File: src/rtl/phy_tx_scheduler_if.sv
// phy_tx_scheduler_if: per-source word handshake bundle
// between packet sources and the PHY transmit scheduler.
interface phy_tx_scheduler_if #(
  parameter int NUM_REQ = 4
);
  logic [NUM_REQ-1:0]    req_valid;
  logic [32*NUM_REQ-1:0] req_data;
  logic [NUM_REQ-1:0]    req_last;
  logic [NUM_REQ-1:0]    req_ready;

  modport master (
    output req_valid,
    output req_data,
    output req_last,
    input  req_ready
  );

  modport slave (
    input  req_valid,
    input  req_data,
    input  req_last,
    output req_ready
  );
endinterface

File: src/rtl/phy_tx_scheduler.sv
// phy_tx_scheduler: COM preamble after reset, then round-robin
// packet arbitration with a burst cap onto the PHY word slot.
module phy_tx_scheduler #(
  parameter int          NUM_REQ     = 4,
  parameter int          SYNC_WORDS  = 4,
  parameter int          MAX_BURST   = 8,
  parameter int          WORD_CYCLES = 1,
  parameter logic [31:0] COM_WORD    = 32'hBCBCBCBC,
  parameter logic [31:0] IDLE_WORD   = 32'h7C7C7C7C
) (
  input  logic                       clk_32f,
  input  logic                       reset,
  phy_tx_scheduler_if.slave          req,
  output logic [31:0]                data_in,
  output logic                       valid_in,
  output logic                       link_up,
  output logic [$clog2(NUM_REQ)-1:0] grant_id
);
  localparam int IW  = $clog2(NUM_REQ);
  localparam int SLW = (WORD_CYCLES > 1) ? $clog2(WORD_CYCLES) : 1;
  localparam int SYW = (SYNC_WORDS > 1) ? $clog2(SYNC_WORDS) : 1;
  localparam int BW  = $clog2(MAX_BURST + 1);

  typedef enum logic {
    SYNC,
    ACTIVE
  } state_t;

  state_t         state;
  state_t         state_nx;
  logic [SLW-1:0] slot_cnt;
  logic [SYW-1:0] sync_cnt;
  logic [BW-1:0]  burst_cnt;
  logic [IW-1:0]  rr_ptr;
  logic           granted;

  logic           slot_tick;
  logic           sync_done;
  logic           found;
  logic [IW:0]    cand;
  logic [IW-1:0]  win_id;
  logic [IW-1:0]  sel_id;
  logic [IW-1:0]  nxt_ptr;
  logic           sel_ok;
  logic           sel_last;
  logic [31:0]    sel_data;
  logic           accept;
  logic           rel;

  assign slot_tick = slot_cnt == SLW'(WORD_CYCLES - 1);
  assign sync_done = slot_tick
                  && (sync_cnt == SYW'(SYNC_WORDS - 1));

  // Scan from the far end so the closest valid source to rr_ptr wins.
  always_comb begin
    found  = 1'b0;
    win_id = '0;
    cand   = '0;
    for (int k = NUM_REQ - 1; k >= 0; k--) begin
      cand = {1'b0, rr_ptr} + (IW+1)'(k);
      if (cand >= (IW+1)'(NUM_REQ))
        cand = cand - (IW+1)'(NUM_REQ);
      if (req.req_valid[cand[IW-1:0]]) begin
        found  = 1'b1;
        win_id = cand[IW-1:0];
      end
    end
  end

  assign sel_id = granted ? grant_id : win_id;
  assign sel_ok = granted ? req.req_valid[grant_id] : found;
  assign accept = reset && (state == ACTIVE)
               && slot_tick && sel_ok;

  always_comb begin
    sel_data = '0;
    sel_last = 1'b0;
    for (int i = 0; i < NUM_REQ; i++) begin
      if (IW'(i) == sel_id) begin
        sel_data = req.req_data[32*i +: 32];
        sel_last = req.req_last[i];
      end
    end
  end

  always_comb begin
    req.req_ready         = '0;
    req.req_ready[sel_id] = accept;
  end

  assign rel = sel_last
            || (burst_cnt == BW'(MAX_BURST - 1));
  assign nxt_ptr = (sel_id == IW'(NUM_REQ - 1))
                 ? '0 : sel_id + 1'b1;

  always_comb begin
    state_nx = state;
    case (state)
      SYNC:    if (sync_done) state_nx = ACTIVE;
      ACTIVE:  state_nx = ACTIVE;
    endcase
  end

  always_ff @(posedge clk_32f or negedge reset) begin
    if (!reset) state <= SYNC;
    else        state <= state_nx;
  end

  always_ff @(posedge clk_32f or negedge reset) begin
    if (!reset) begin
      slot_cnt  <= '0;
      sync_cnt  <= '0;
      burst_cnt <= '0;
      rr_ptr    <= '0;
      granted   <= 1'b0;
      grant_id  <= '0;
      data_in   <= '0;
      valid_in  <= 1'b0;
      link_up   <= 1'b0;
    end else begin
      slot_cnt <= slot_tick ? '0 : slot_cnt + 1'b1;
      if (slot_tick) begin
        case (state)
          SYNC: begin
            data_in  <= COM_WORD;
            valid_in <= 1'b0;
            sync_cnt <= sync_cnt + 1'b1;
            if (sync_done) link_up <= 1'b1;
          end
          ACTIVE: begin
            if (accept) begin
              data_in  <= sel_data;
              valid_in <= 1'b1;
              grant_id <= sel_id;
              if (rel) begin
                granted   <= 1'b0;
                burst_cnt <= '0;
                rr_ptr    <= nxt_ptr;
              end else begin
                granted   <= 1'b1;
                burst_cnt <= burst_cnt + 1'b1;
              end
            end else begin
              data_in  <= IDLE_WORD;
              valid_in <= 1'b0;
            end
          end
        endcase
      end
    end
  end
endmodule
File: src/flat_wrapper.sv
// flat-port wrapper written by rule: the top's interface ports become plain ports
module phy_tx_scheduler_flat 
#(
  parameter int          NUM_REQ     = 4,
  parameter int          SYNC_WORDS  = 4,
  parameter int          MAX_BURST   = 8,
  parameter int          WORD_CYCLES = 1,
  parameter logic [31:0] COM_WORD    = 32'hBCBCBCBC,
  parameter logic [31:0] IDLE_WORD   = 32'h7C7C7C7C
)
  (clk_32f, reset, data_in, valid_in, link_up, grant_id, req_req_valid, req_req_data, req_req_last, req_req_ready);
  phy_tx_scheduler_if #(.NUM_REQ(NUM_REQ)) req_i ();
  input  logic clk_32f;
  input  logic reset;
  output logic [31:0] data_in;
  output logic valid_in;
  output logic link_up;
  output logic [$clog2(NUM_REQ)-1:0] grant_id;
  input wire logic [$bits(req_i.req_valid)-1:0] req_req_valid;
  input wire logic [$bits(req_i.req_data)-1:0] req_req_data;
  input wire logic [$bits(req_i.req_last)-1:0] req_req_last;
  output wire logic [$bits(req_i.req_ready)-1:0] req_req_ready;
  assign req_i.req_valid = req_req_valid;
  assign req_i.req_data = req_req_data;
  assign req_i.req_last = req_req_last;
  assign req_req_ready = req_i.req_ready;
  phy_tx_scheduler #(.NUM_REQ(NUM_REQ), .SYNC_WORDS(SYNC_WORDS), .MAX_BURST(MAX_BURST), .WORD_CYCLES(WORD_CYCLES), .COM_WORD(COM_WORD), .IDLE_WORD(IDLE_WORD)) u_core (.clk_32f(clk_32f), .reset(reset), .req(req_i), .data_in(data_in), .valid_in(valid_in), .link_up(link_up), .grant_id(grant_id));
endmodule
File: config.mk
export PLATFORM = asap7
export DESIGN_NAME = phy_tx_scheduler_flat
export DESIGN_NICKNAME = d
export VERILOG_FILES = /design/src/rtl/phy_tx_scheduler_if.sv /design/src/rtl/phy_tx_scheduler.sv /design/src/flat_wrapper.sv
export SDC_FILE = /design/constraint.sdc
export NUM_CORES = 1
export LEC_CHECK = 0
export BUFFER_PORTS_ARGS = -buffer_cell BUFx2_ASAP7_75t_R
export CAP_MARGIN = 25
export CORE_ASPECT_RATIO = 0.8
export CORE_MARGIN = 0.5
export CORE_UTILIZATION = 48
export CORNER = WC
export CTS_CLUSTER_SIZE = 24
export DETAILED_ROUTE_END_ITERATION = 6
export GPL_ROUTABILITY_DRIVEN = 0
export PLACE_DENSITY = 0.92
export SLEW_MARGIN = 15
export SYNTH_ARGS = -nofsm -noshare
export SYNTH_HDL_FRONTEND = slang
export SYNTH_SLANG_ARGS = --single-unit
File: constraint.sdc
# times in ps, capacitances in fF
create_clock -name clk_32f -period 876 [get_ports clk_32f]
set_clock_uncertainty 5 [all_clocks]
set_input_delay 262.8 -clock clk_32f [delete_from_list [all_inputs] [get_ports clk_32f]]
set_output_delay 262.8 -clock clk_32f [all_outputs]
set_load 2 [all_outputs]
# [Yosys cells after proc, flatten, opt, wreduce, memory -nomap -nowiden]
# Index checks and enable logic that the tools add are counted.
[op_classes] n_shift=0 n_bitwise=3 n_lt_le_gt_ge=11 n_div=0 muxes=44 reduce_logical=11 add_sub_neg=11 n_eq_ne=6 n_mul=0
[op_table] op="32-bit 2-to-1 mux" n=5
[op_table] op="32-bit one-hot mux with 2 select lines" n=1
[op_table] op="2-bit 2-to-1 mux" n=10
[op_table] op="1-bit 2-to-1 mux" n=19
[op_table] op="2-bit by 3-bit < comparator with 1-bit output (second input constant)" n=6
[op_table] op="1-bit binary-select mux with 2-bit select" n=5
[op_table] op="3-bit greater-or-equal comparator (second input constant)" n=3
[op_table] op="2-bit by 1-bit subtractor with 2-bit output (second input constant)" n=4
[op_table] op="2-bit by 2-bit adder with 3-bit output (second input constant)" n=2
[op_table] op="3-bit AND reduction" n=2
[op_table] op="1-bit logical AND" n=5
[op_table] op="2-bit by 1-bit adder with 2-bit output (second input constant)" n=2
[op_table] op="4-bit by 1-bit adder with 4-bit output (second input constant)" n=1
[op_table] op="4-bit bitwise AND" n=1
[op_table] op="2-bit == test (first input constant)" n=2
[op_table] op="2-bit == test (second input constant)" n=2
[op_table] op="4-bit by 3-bit == test with 1-bit output (second input constant)" n=1
[op_table] op="4-bit 2-to-1 mux" n=1
[op_table] op="1-bit one-hot mux with 2 select lines" n=2
[op_table] op="4-bit AND reduction" n=1
[op_table] op="2-bit by 1-bit adder with 3-bit output (second input constant)" n=1
[op_table] op="2-bit by 3-bit greater-or-equal comparator with 1-bit output (second input constant)" n=1
[op_table] op="1-bit demux with 2-bit select" n=1
[op_table] op="1-bit by 2-bit == test with 1-bit output (first input constant)" n=1
[op_table] op="6 further kinds" n=7
[totals] latch_bits=0 reg_bits=47 mem_bits_ro=0 memories=0 wordCells=96 ramBits=0 inputBits=138 out_inout_bits=40

# [Logic depth before layout (Yosys ltp)]
# Gate-level depths: netlist of run 1.
[logic_depth] ltp_word=17 ltp_mapped=10 ltp_nobuf=7

# [Worst setup path before layout of run 1]
# No wires, ideal clock.
[synth_path] kind="input-to-output" start="input req_req_valid[2]" end="output req_req_ready[1]" arrival_ps=598.4 required_ps=608.2 stages=8 slack_ps=9.8 path_cell_list="BUFx6f -> AOI21x1 -> OA211x2 -> AO21x1 -> OAI22x1 -> BUFx2 -> BUFx2 -> AND3x1"
[synth_between] elab_chain_cells=12 elab_cells_between_ends=27 classes_between="order compare: 2; mux: 22; bitwise: 1; reduce/logical: 2"
[synth_lines] element="start: declaration" line_no="flat_wrapper.sv:19" source="input wire logic [$bits(req_i.req_valid)-1:0] req_req_valid;"
[synth_lines] element="1-bit binary-select mux with 2-bit select" line_no="phy_tx_scheduler.sv:63" source="if (req.req_valid[cand[IW-1:0]]) begin"
[synth_lines] element="1-bit 2-to-1 mux (implied by the code)" line_no="phy_tx_scheduler.sv:63"
[synth_lines] element="2-bit 2-to-1 mux (4 in series)" line_no="phy_tx_scheduler.sv:63"
[synth_lines] element="2-bit 2-to-1 mux" line_no="phy_tx_scheduler.sv:70" source="assign sel_id = granted ? grant_id : win_id;"
[synth_lines] element="2-bit by 3-bit < comparator with 1-bit output (implied by the code) or 2-bit by 1-bit greater-or-equal comparator with 1-bit output (tied branches)" line_no="phy_tx_scheduler.sv:88" source="req.req_ready[sel_id] = accept;"
[synth_lines] element="1-bit logical AND (implied by the code)" line_no="phy_tx_scheduler.sv:88"
[synth_lines] element="1-bit 2-to-1 mux (implied by the code)" line_no="phy_tx_scheduler.sv:88"
[synth_lines] element="1-bit demux with 2-bit select" line_no="phy_tx_scheduler.sv:88"
[synth_lines] element="4-bit bitwise AND (no source line) *"
[synth_lines] element="end: declaration" line_no="flat_wrapper.sv:22" source="output wire logic [$bits(req_i.req_ready)-1:0] req_req_ready;"
# Mark *: on every way between the ends. The rest lies on a longest branch, timed or not. The select of a mux whose other input is x is not followed.

# [Worst setup path in the final report of run 1]
[layout_path] start="input req_req_valid[2]" end="output req_req_ready[3]"
# Same word-level chain as after synthesis.

==> metrics.yaml, run 1 <==
run_status:
  status: "complete, no violations"
layout:
  fillers: 490
  drive_above_1_share_pct: 57.67
  fin_cells: 631
  num-nets-final: 704
  post-route-util_pct: 65.86
  final_cell_mix: "186 x BUFx2, 58 x AND2x2, 51 x INVx1, 46 x DFFASRHQNx1, 46 x TIEHIx1"
  final_common_cell: "BUFx2"
  num_antenna_cells: 0
  area_growth_pct: 34.55
clock_tree:
  htreeDepth: 2
  cts_tree: "built"
  clk_pin_slew_ps: 40
  clock_sinks: 46
  clock_latency_ps: 82
  cts_inserted_buffers: 5
  clockBufferDepth: 2
  cts_setup_buffers: 0
  postCtsHoldBufs: 0
  cts_root_buffer: "BUFx4"
  ctsResizeCount: 0
route:
  routed_via_density: 6.605
  routed_wl_um: 1137
  final_antenna_net_count: 0
  drc: 0
  m2_length_um: 351
  first_pass_iters: 4
  via_count: 4168
  wl_m4_um: 180
  drtIter0Drc: 99
  post_drt_wl_per_cell_um: 1.802
  wl_m3_um: 542
power:
  total_power_w: 0.0003593
  power.leakage_nw: 651.1
  p_per_area_nw_per_um2: 5789
  peakVddDrop_mv: 3.164
synthesis:
  syn_inst: 359
  avgSynthCellArea_um2: 0.1285
  seq_area_frac_synth_pct: 37.80
  synth.distinct_cells: 29
  ys_warn_count: 1
  syn_area_um2: 46.13
  postSynthRegisterBits: 46
floorplan:
  die_w_um: 11.96
  start_util_pct: 48.95
  rows: 32
  io_pins: 178
  dieArea_um2: 116.8
  core_um2: 94.25
  chipHeight_um: 9.768
critical_path:
  crit_type: "in -> out"
  ff2ff_setup_slack_ps: 231
  worst_setup_path_end_kind: "output pin"
  cp.required_ps: 608
  start_kind: "input pin"
  worstPathMaxFanout: 8
  arrival_ps: 593
grt:
  grt-ovfl-total: 0
  grt.total_usage_pct: 11.82
  grt_max_degree: 47
  grt_pass1_wl_um: 1797
  grt_pass1_vias: 4212
place:
  dpl.hpwl_um: 893.7
  dp.cells: 623
  io_buffers: 177
timing:
  setup_viol: 0
  tns_ps: 0
  slew_headroom_pct: 35.90
  fmax_mhz: 1162
  worst_pin_slew_ps: 205.1
  finalCritPeriodShare_pct: 98.21
  period_needed_ps: 860.3
  fin_hold_ws_ps: 91.89
  drv_slew: 0
  hold_viol: 0
  rsz0062_at_grt: "no"
flow_run:
  drv_cap: 0
worst_hold_path:
  hp-class: "reg -> reg"
synth_stat cells:
master | n | area, µm²
AO22x1 | 3 | 0.3937
OAI21x1 | 3 | 0.3499
OA31x2 | 1 | 0.2187
AND3x1 | 9 | 0.7873
OR4x1 | 3 | 0.3062
AO32x1 | 2 | 0.2333
BUFx2 | 26 | 1.895
AO221x1 | 4 | 0.5832
OA222x2 | 1 | 0.1750
AND4x1 | 2 | 0.2041
AOI21x1 | 2 | 0.2333
OR3x1 | 15 | 1.312
DFFASRHQNx1 | 46 | 17.44
TIEHIx1 | 1 | 0.04374
OAI22x1 | 1 | 0.1458
OA21x2 | 11 | 1.123
OR2x2 | 4 | 0.3499
INVx3 | 1 | 0.07290
XNOR2x2 | 3 | 0.4811
OA211x2 | 14 | 1.633
OA22x2 | 31 | 4.520
BUFx6f | 5 | 0.7290
NAND2x1 | 7 | 0.6124
BUFx3 | 5 | 0.4374
INVx1 | 51 | 2.231
AO22x2 | 3 | 0.4374
AND2x2 | 58 | 5.074
NOR2x1 | 2 | 0.1750
AO21x1 | 45 | 3.937
state kept, by name, summed over array words and instances, names as in the netlist:
signal and flops:
u_core.rr_ptr 2, u_core.valid_in 1, u_core.grant_id 2, u_core.link_up 1
u_core.granted 1, u_core.sync_cnt 2, u_core.state 1, u_core.burst_cnt 4
u_core.data_in 32
cells by family after synthesis:
logic type / count (synthesis) / synth area share [%]
compound gates: 121 / 30.31
simple gates: 100 / 19.12
buf+inv: 88 / 11.63
flops: 46 / 37.80
xor+xnor: 3 / 1.043
other cells: 1 / 0.09482
cell type report:
cell class	count	area [µm²]	area share, %
Timing Repair Buffer	191	14.17	22.83
Inverter	52	2.304	3.712
Clock inverter	1	0.08748	0.1409
Tie cell	46	2.012	3.242
Tap cell	64	1.866	3.007
Sequential cell	46	17.44	28.09
Multi-Input combinational cell	224	23.30	37.54
Clock buffer	7	0.8894	1.433
per-stage QoR:
step | instance area, µm² | setup slack, ps
final | 62.07 | 15.65
after global routing | 62.07 | 4.387
after CTS | 62.07 | 18.66
after detailed placement | 61.09 | 19.69
after global placement | 61.09 | 26.80
after floorplan | 48.10 | 9.832
per-layer routing:
| metal | vias to the layer above | part of all wire (%) | track usage (%) |
|---|---|---|---|
| M7 | - | 0 | 0 |
| M6 | 0 | 0 | 0 |
| M5 | 0 | 5.5 | 3.739 |
| M4 | 100 | 16 | 4.159 |
| M3 | 402 | 48 | 23.73 |
| M2 | 2088 | 31 | 26.29 |
| M1 | 1578 | - | - |
worst max-delay path, cell delays in order:
cell and delay (ps):
BUFx2 38, AOI21x1 29, OA211x2 64, AO21x1 39
OA22x2 48, OR3x1 60, INVx3 18, BUFx2 33
path summary, 6_finish.rpt:
check,cells after the start,endpoint,start
hold reg to reg,1,u_core.state,u_core.sync_cnt[1]
hold / removal,1,u_core.state,u_core.sync_cnt[1]
min in group asynchronous,2,u_core.data_in[15],reset
setup reg to reg,9,u_core.rr_ptr[1],u_core.rr_ptr[0]
max in group asynchronous,2,u_core.data_in[9],reset
setup / recovery,8,req_req_ready[3],req_req_valid[2]
report_power, final:
group / leakage [nW] / switching [W] / internal, W
Clock: 17.2 / 0.0000159 / 0.0000153
Sequential: 116 / 0.0000110 / 0.0000789
Combinational: 518 / 0.000111 / 0.000126
Total: 651 / 0.000138 / 0.000221
No activity file was read; power rests on OpenSTA's default activity.
==> inputs of run 2 (changes only) <==
--- a/config.mk
+++ b/config.mk
@@ -5,16 +5,17 @@
 export SDC_FILE = /design/constraint.sdc
 export NUM_CORES = 1
 export LEC_CHECK = 0
+export ABC_AREA = 1
 export BUFFER_PORTS_ARGS = -buffer_cell BUFx2_ASAP7_75t_R
 export CAP_MARGIN = 25
 export CORE_ASPECT_RATIO = 0.8
 export CORE_MARGIN = 0.5
-export CORE_UTILIZATION = 48
+export CORE_UTILIZATION = 49
 export CORNER = WC
 export CTS_CLUSTER_SIZE = 24
 export DETAILED_ROUTE_END_ITERATION = 6
 export GPL_ROUTABILITY_DRIVEN = 0
-export PLACE_DENSITY = 0.92
+export PLACE_DENSITY = 0.93
 export SLEW_MARGIN = 15
 export SYNTH_ARGS = -nofsm -noshare
 export SYNTH_HDL_FRONTEND = slang
==> run 2 against run 1 <==
Compared with the run above:
- combinational power rose by 26%
- utilization rose by 3.1 points
- critical path depth rose by 3
- sequential power is 16% lower
- synthesized area rose by 4.0%
- global-route usage up 1.1 points
- non-clock buffer count rose by 11
- clock-buffer cell count increased by 1
- critical endpoint is now req_req_ready[0]
==> metrics.yaml, run 2 <==
run_status:
  status: "complete, no violations"
timing:
  drv_slew: 0  # unchanged
  tns_ps: 0  # unchanged
  finalCritPeriodShare_pct: 98.30  # about the same
  fmax_mhz: 1161  # about the same
  period_needed_ps: 861.1  # +0.7781 ps
  worst_slack_ps: 14.88  # -0.7781 ps
  setup_viol: 0  # unchanged
  hold_viol: 0  # unchanged
  worst_pin_slew_ps: 208.9  # +3.749 ps
  fin_hold_ws_ps: 79.80  # -12.09 ps
  slew_headroom_pct: 34.73  # -1.2 points
synthesis:
  synth.distinct_cells: 31  # +6.9%
  postSynthRegisterBits: 46  # unchanged
  synth_commonest_cells: "62 x INVx1, 46 x DFFASRHQNx1, 38 x AO21x1, 36 x AO22x1, 34 x OA21x2"
  synth_most_common_cell: "INVx1"
  synth-main-ff-cell: "DFFASRHQNx1"
  async_reset_ff_share_pct: 100.0  # unchanged
  ys_warn_count: 1  # unchanged
  synth_top_area_share_pct: 36.36  # -1.4 points
  syn_area_um2: 47.95  # +4.0%
  yosysTopAreaCell: "DFFASRHQNx1"
  seq_area_frac_synth_pct: 36.36  # -1.4 points
  syn_inst: 374  # +4.2%
  yosys-top-cells-area: "DFFASRHQNx1 36%, AO22x1 9.9%, OA21x2 7.2%"
  avgSynthCellArea_um2: 0.1282  # -0.22%
critical_path:
  cp.required_ps: 608  # about the same
  worstPathMaxFanout: 4  # -4
  arrival_ps: 593  # about the same
  start_kind: "input pin"
  worst_setup_path_end_kind: "output pin"
  crit_type: "in -> out"
clock_tree:
  clock_latency_ps: 83  # about the same
  cts_inserted_buffers: 5  # unchanged
  cts_root_buffer: "BUFx4"
  htreeDepth: 2  # unchanged
  postCtsHoldBufs: 0  # unchanged
  cts_tree: "built"
  clk_pin_slew_ps: 39  # about the same
  clockBufferDepth: 2  # unchanged
  clock_sinks: 46  # unchanged
place:
  io_buffers: 177  # unchanged
  pre_cts_slack_ps: -5.915  # -25.61 ps
  dpl.hpwl_um: 1033  # +16%
  dp.cells: 658  # +5.6%
layout:
  largest_reg_flops: 32  # unchanged
  num-nets-final: 745  # +5.8%
  top_regs: "u_core.data_in x32, u_core.burst_cnt x4"
  final_cell_mix: "198 x BUFx2, 59 x INVx1, 46 x DFFASRHQNx1, 46 x TIEHIx1, 37 x AO21x1"
  fin_cells: 672  # +6.5%
  fillers: 486  # -0.82%
  drive_above_1_share_pct: 44.08  # -14 points
  top_register: "u_core.data_in"
  area_growth_pct: 36.82
  final_common_cell: "BUFx2"
  num_antenna_cells: 0  # unchanged
route:
  routed_via_density: 6.580  # -0.38%
  drtIter0Drc: 78  # -21%
  drc: 0  # unchanged
  final_antenna_net_count: 0  # unchanged
  via_count: 4422  # +6.1%
  first_pass_iters: 4  # unchanged
  routed_wl_um: 1282  # +13%
  post_drt_wl_per_cell_um: 1.908  # +5.9%
power:
  peakVddDrop_mv: 2.525  # -20%
  total_power_w: 0.0004060  # +13%
  power.leakage_nw: 653.9  # +0.42%
  p_per_area_nw_per_um2: 6188  # +6.9%
grt:
  grt_pass1_wl_um: 1980  # +10%
  grt-ovfl-total: 0  # unchanged
  grt.total_usage_pct: 12.90  # +1.1 points
  grt_max_degree: 47  # unchanged
  grt_pass1_vias: 4320  # +2.6%
floorplan:
  dieArea_um2: 118.8  # +1.7%
  die_w_um: 12.06  # +0.84%
  io_pins: 178  # unchanged
  core_um2: 95.18  # +0.99%
  chipHeight_um: 9.848  # +0.82%
  rows: 32  # unchanged
  start_util_pct: 50.38  # +1.4 points
worst_hold_path:
  hp-class: "reg -> reg"
flow_run:
  drv_cap: 0  # unchanged
## run 2: routing by layer
metal | vias to the layer above | GRT usage [%] | share of wire [%] | wire length (µm)
M1 | 1674 | - | - | -
M2 | 2242 | 28.13 | 31 | 398
M3 | 404 | 26.20 | 48 | 621
M4 | 102 | 5.085 | 16 | 200
M5 | 0 | 3.543 | 4.8 | 61
M6 | 0 | 0 | 0 | 0
M7 | - | 0 | 0 | 0
## run 2: through the flow
stage,instance area [µm²],util (%)
floorplan,49.94,-
global placement,63.98,67.22
detailed placement,63.98,67.22
CTS,65.04,68.34
global route,65.61,68.93
finish,65.61,68.93
## run 2: power breakdown
group / leakage [nW] / switching (W) / total [W] / internal, W
logic: 523 / 0.000168 / 0.000300 / 0.000131
clock network: 16.7 / 0.0000151 / 0.0000308 / 0.0000157
registers: 114 / 0.00000792 / 0.0000756 / 0.0000675
total: 654 / 0.000191 / 0.000406 / 0.000214
## run 2: cell families after synthesis
family                    count (synthesis)  synth area share, %
AOI/OAI and AO/OA                       150                34.54
and+or+nand+nor                          87                17.12
buffers and inverters                    86                10.52
DFF                                      46                36.36
xor gates and xnor gates                  4                1.368
other                                     1              0.09121
## run 2: final cells by class
cell class                      count  area (µm²)  area share, %
Clock buffer                        8      0.9623          1.467
Inverter                           65       2.974          4.533
Timing Repair Buffer              202       14.80          22.56
Multi-Input combinational cell    241       25.56          38.96
Tie cell                           46       2.012          3.067
Tap cell                           64       1.866          2.844
Sequential cell                    46       17.44          26.58
## run 2: final timing paths
path / depth (start not counted) / end / start / slack, ps
max reg2reg: 14 / u_core.data_in[3] / u_core.rr_ptr[0] / 150
max: 11 / req_req_ready[0] / req_req_valid[3] / 15
min in group asynchronous: 2 / u_core.state / reset / 239
min: 1 / u_core.burst_cnt[3] / u_core.burst_cnt[3] / 80
max in group asynchronous: 2 / u_core.data_in[5] / reset / 576
min reg2reg: 1 / u_core.burst_cnt[3] / u_core.burst_cnt[3] / 80
## run 2: repair_timing
action	CTS	global route
cloned	0	0
pin swaps	2	10
setup buffers	1	5
setup endpoints to repair	3	3
resized for setup	2	7
## run 2: worst max-delay path, stage by stage
cell and delay (ps):
BUFx2 29, INVx1 22, NOR2x1 24, OA21x2 45, NOR2x1 22, INVx1 19, AO21x2 40, INVx1 20
AOI21x1 27, AND3x1 49, BUFx3 33
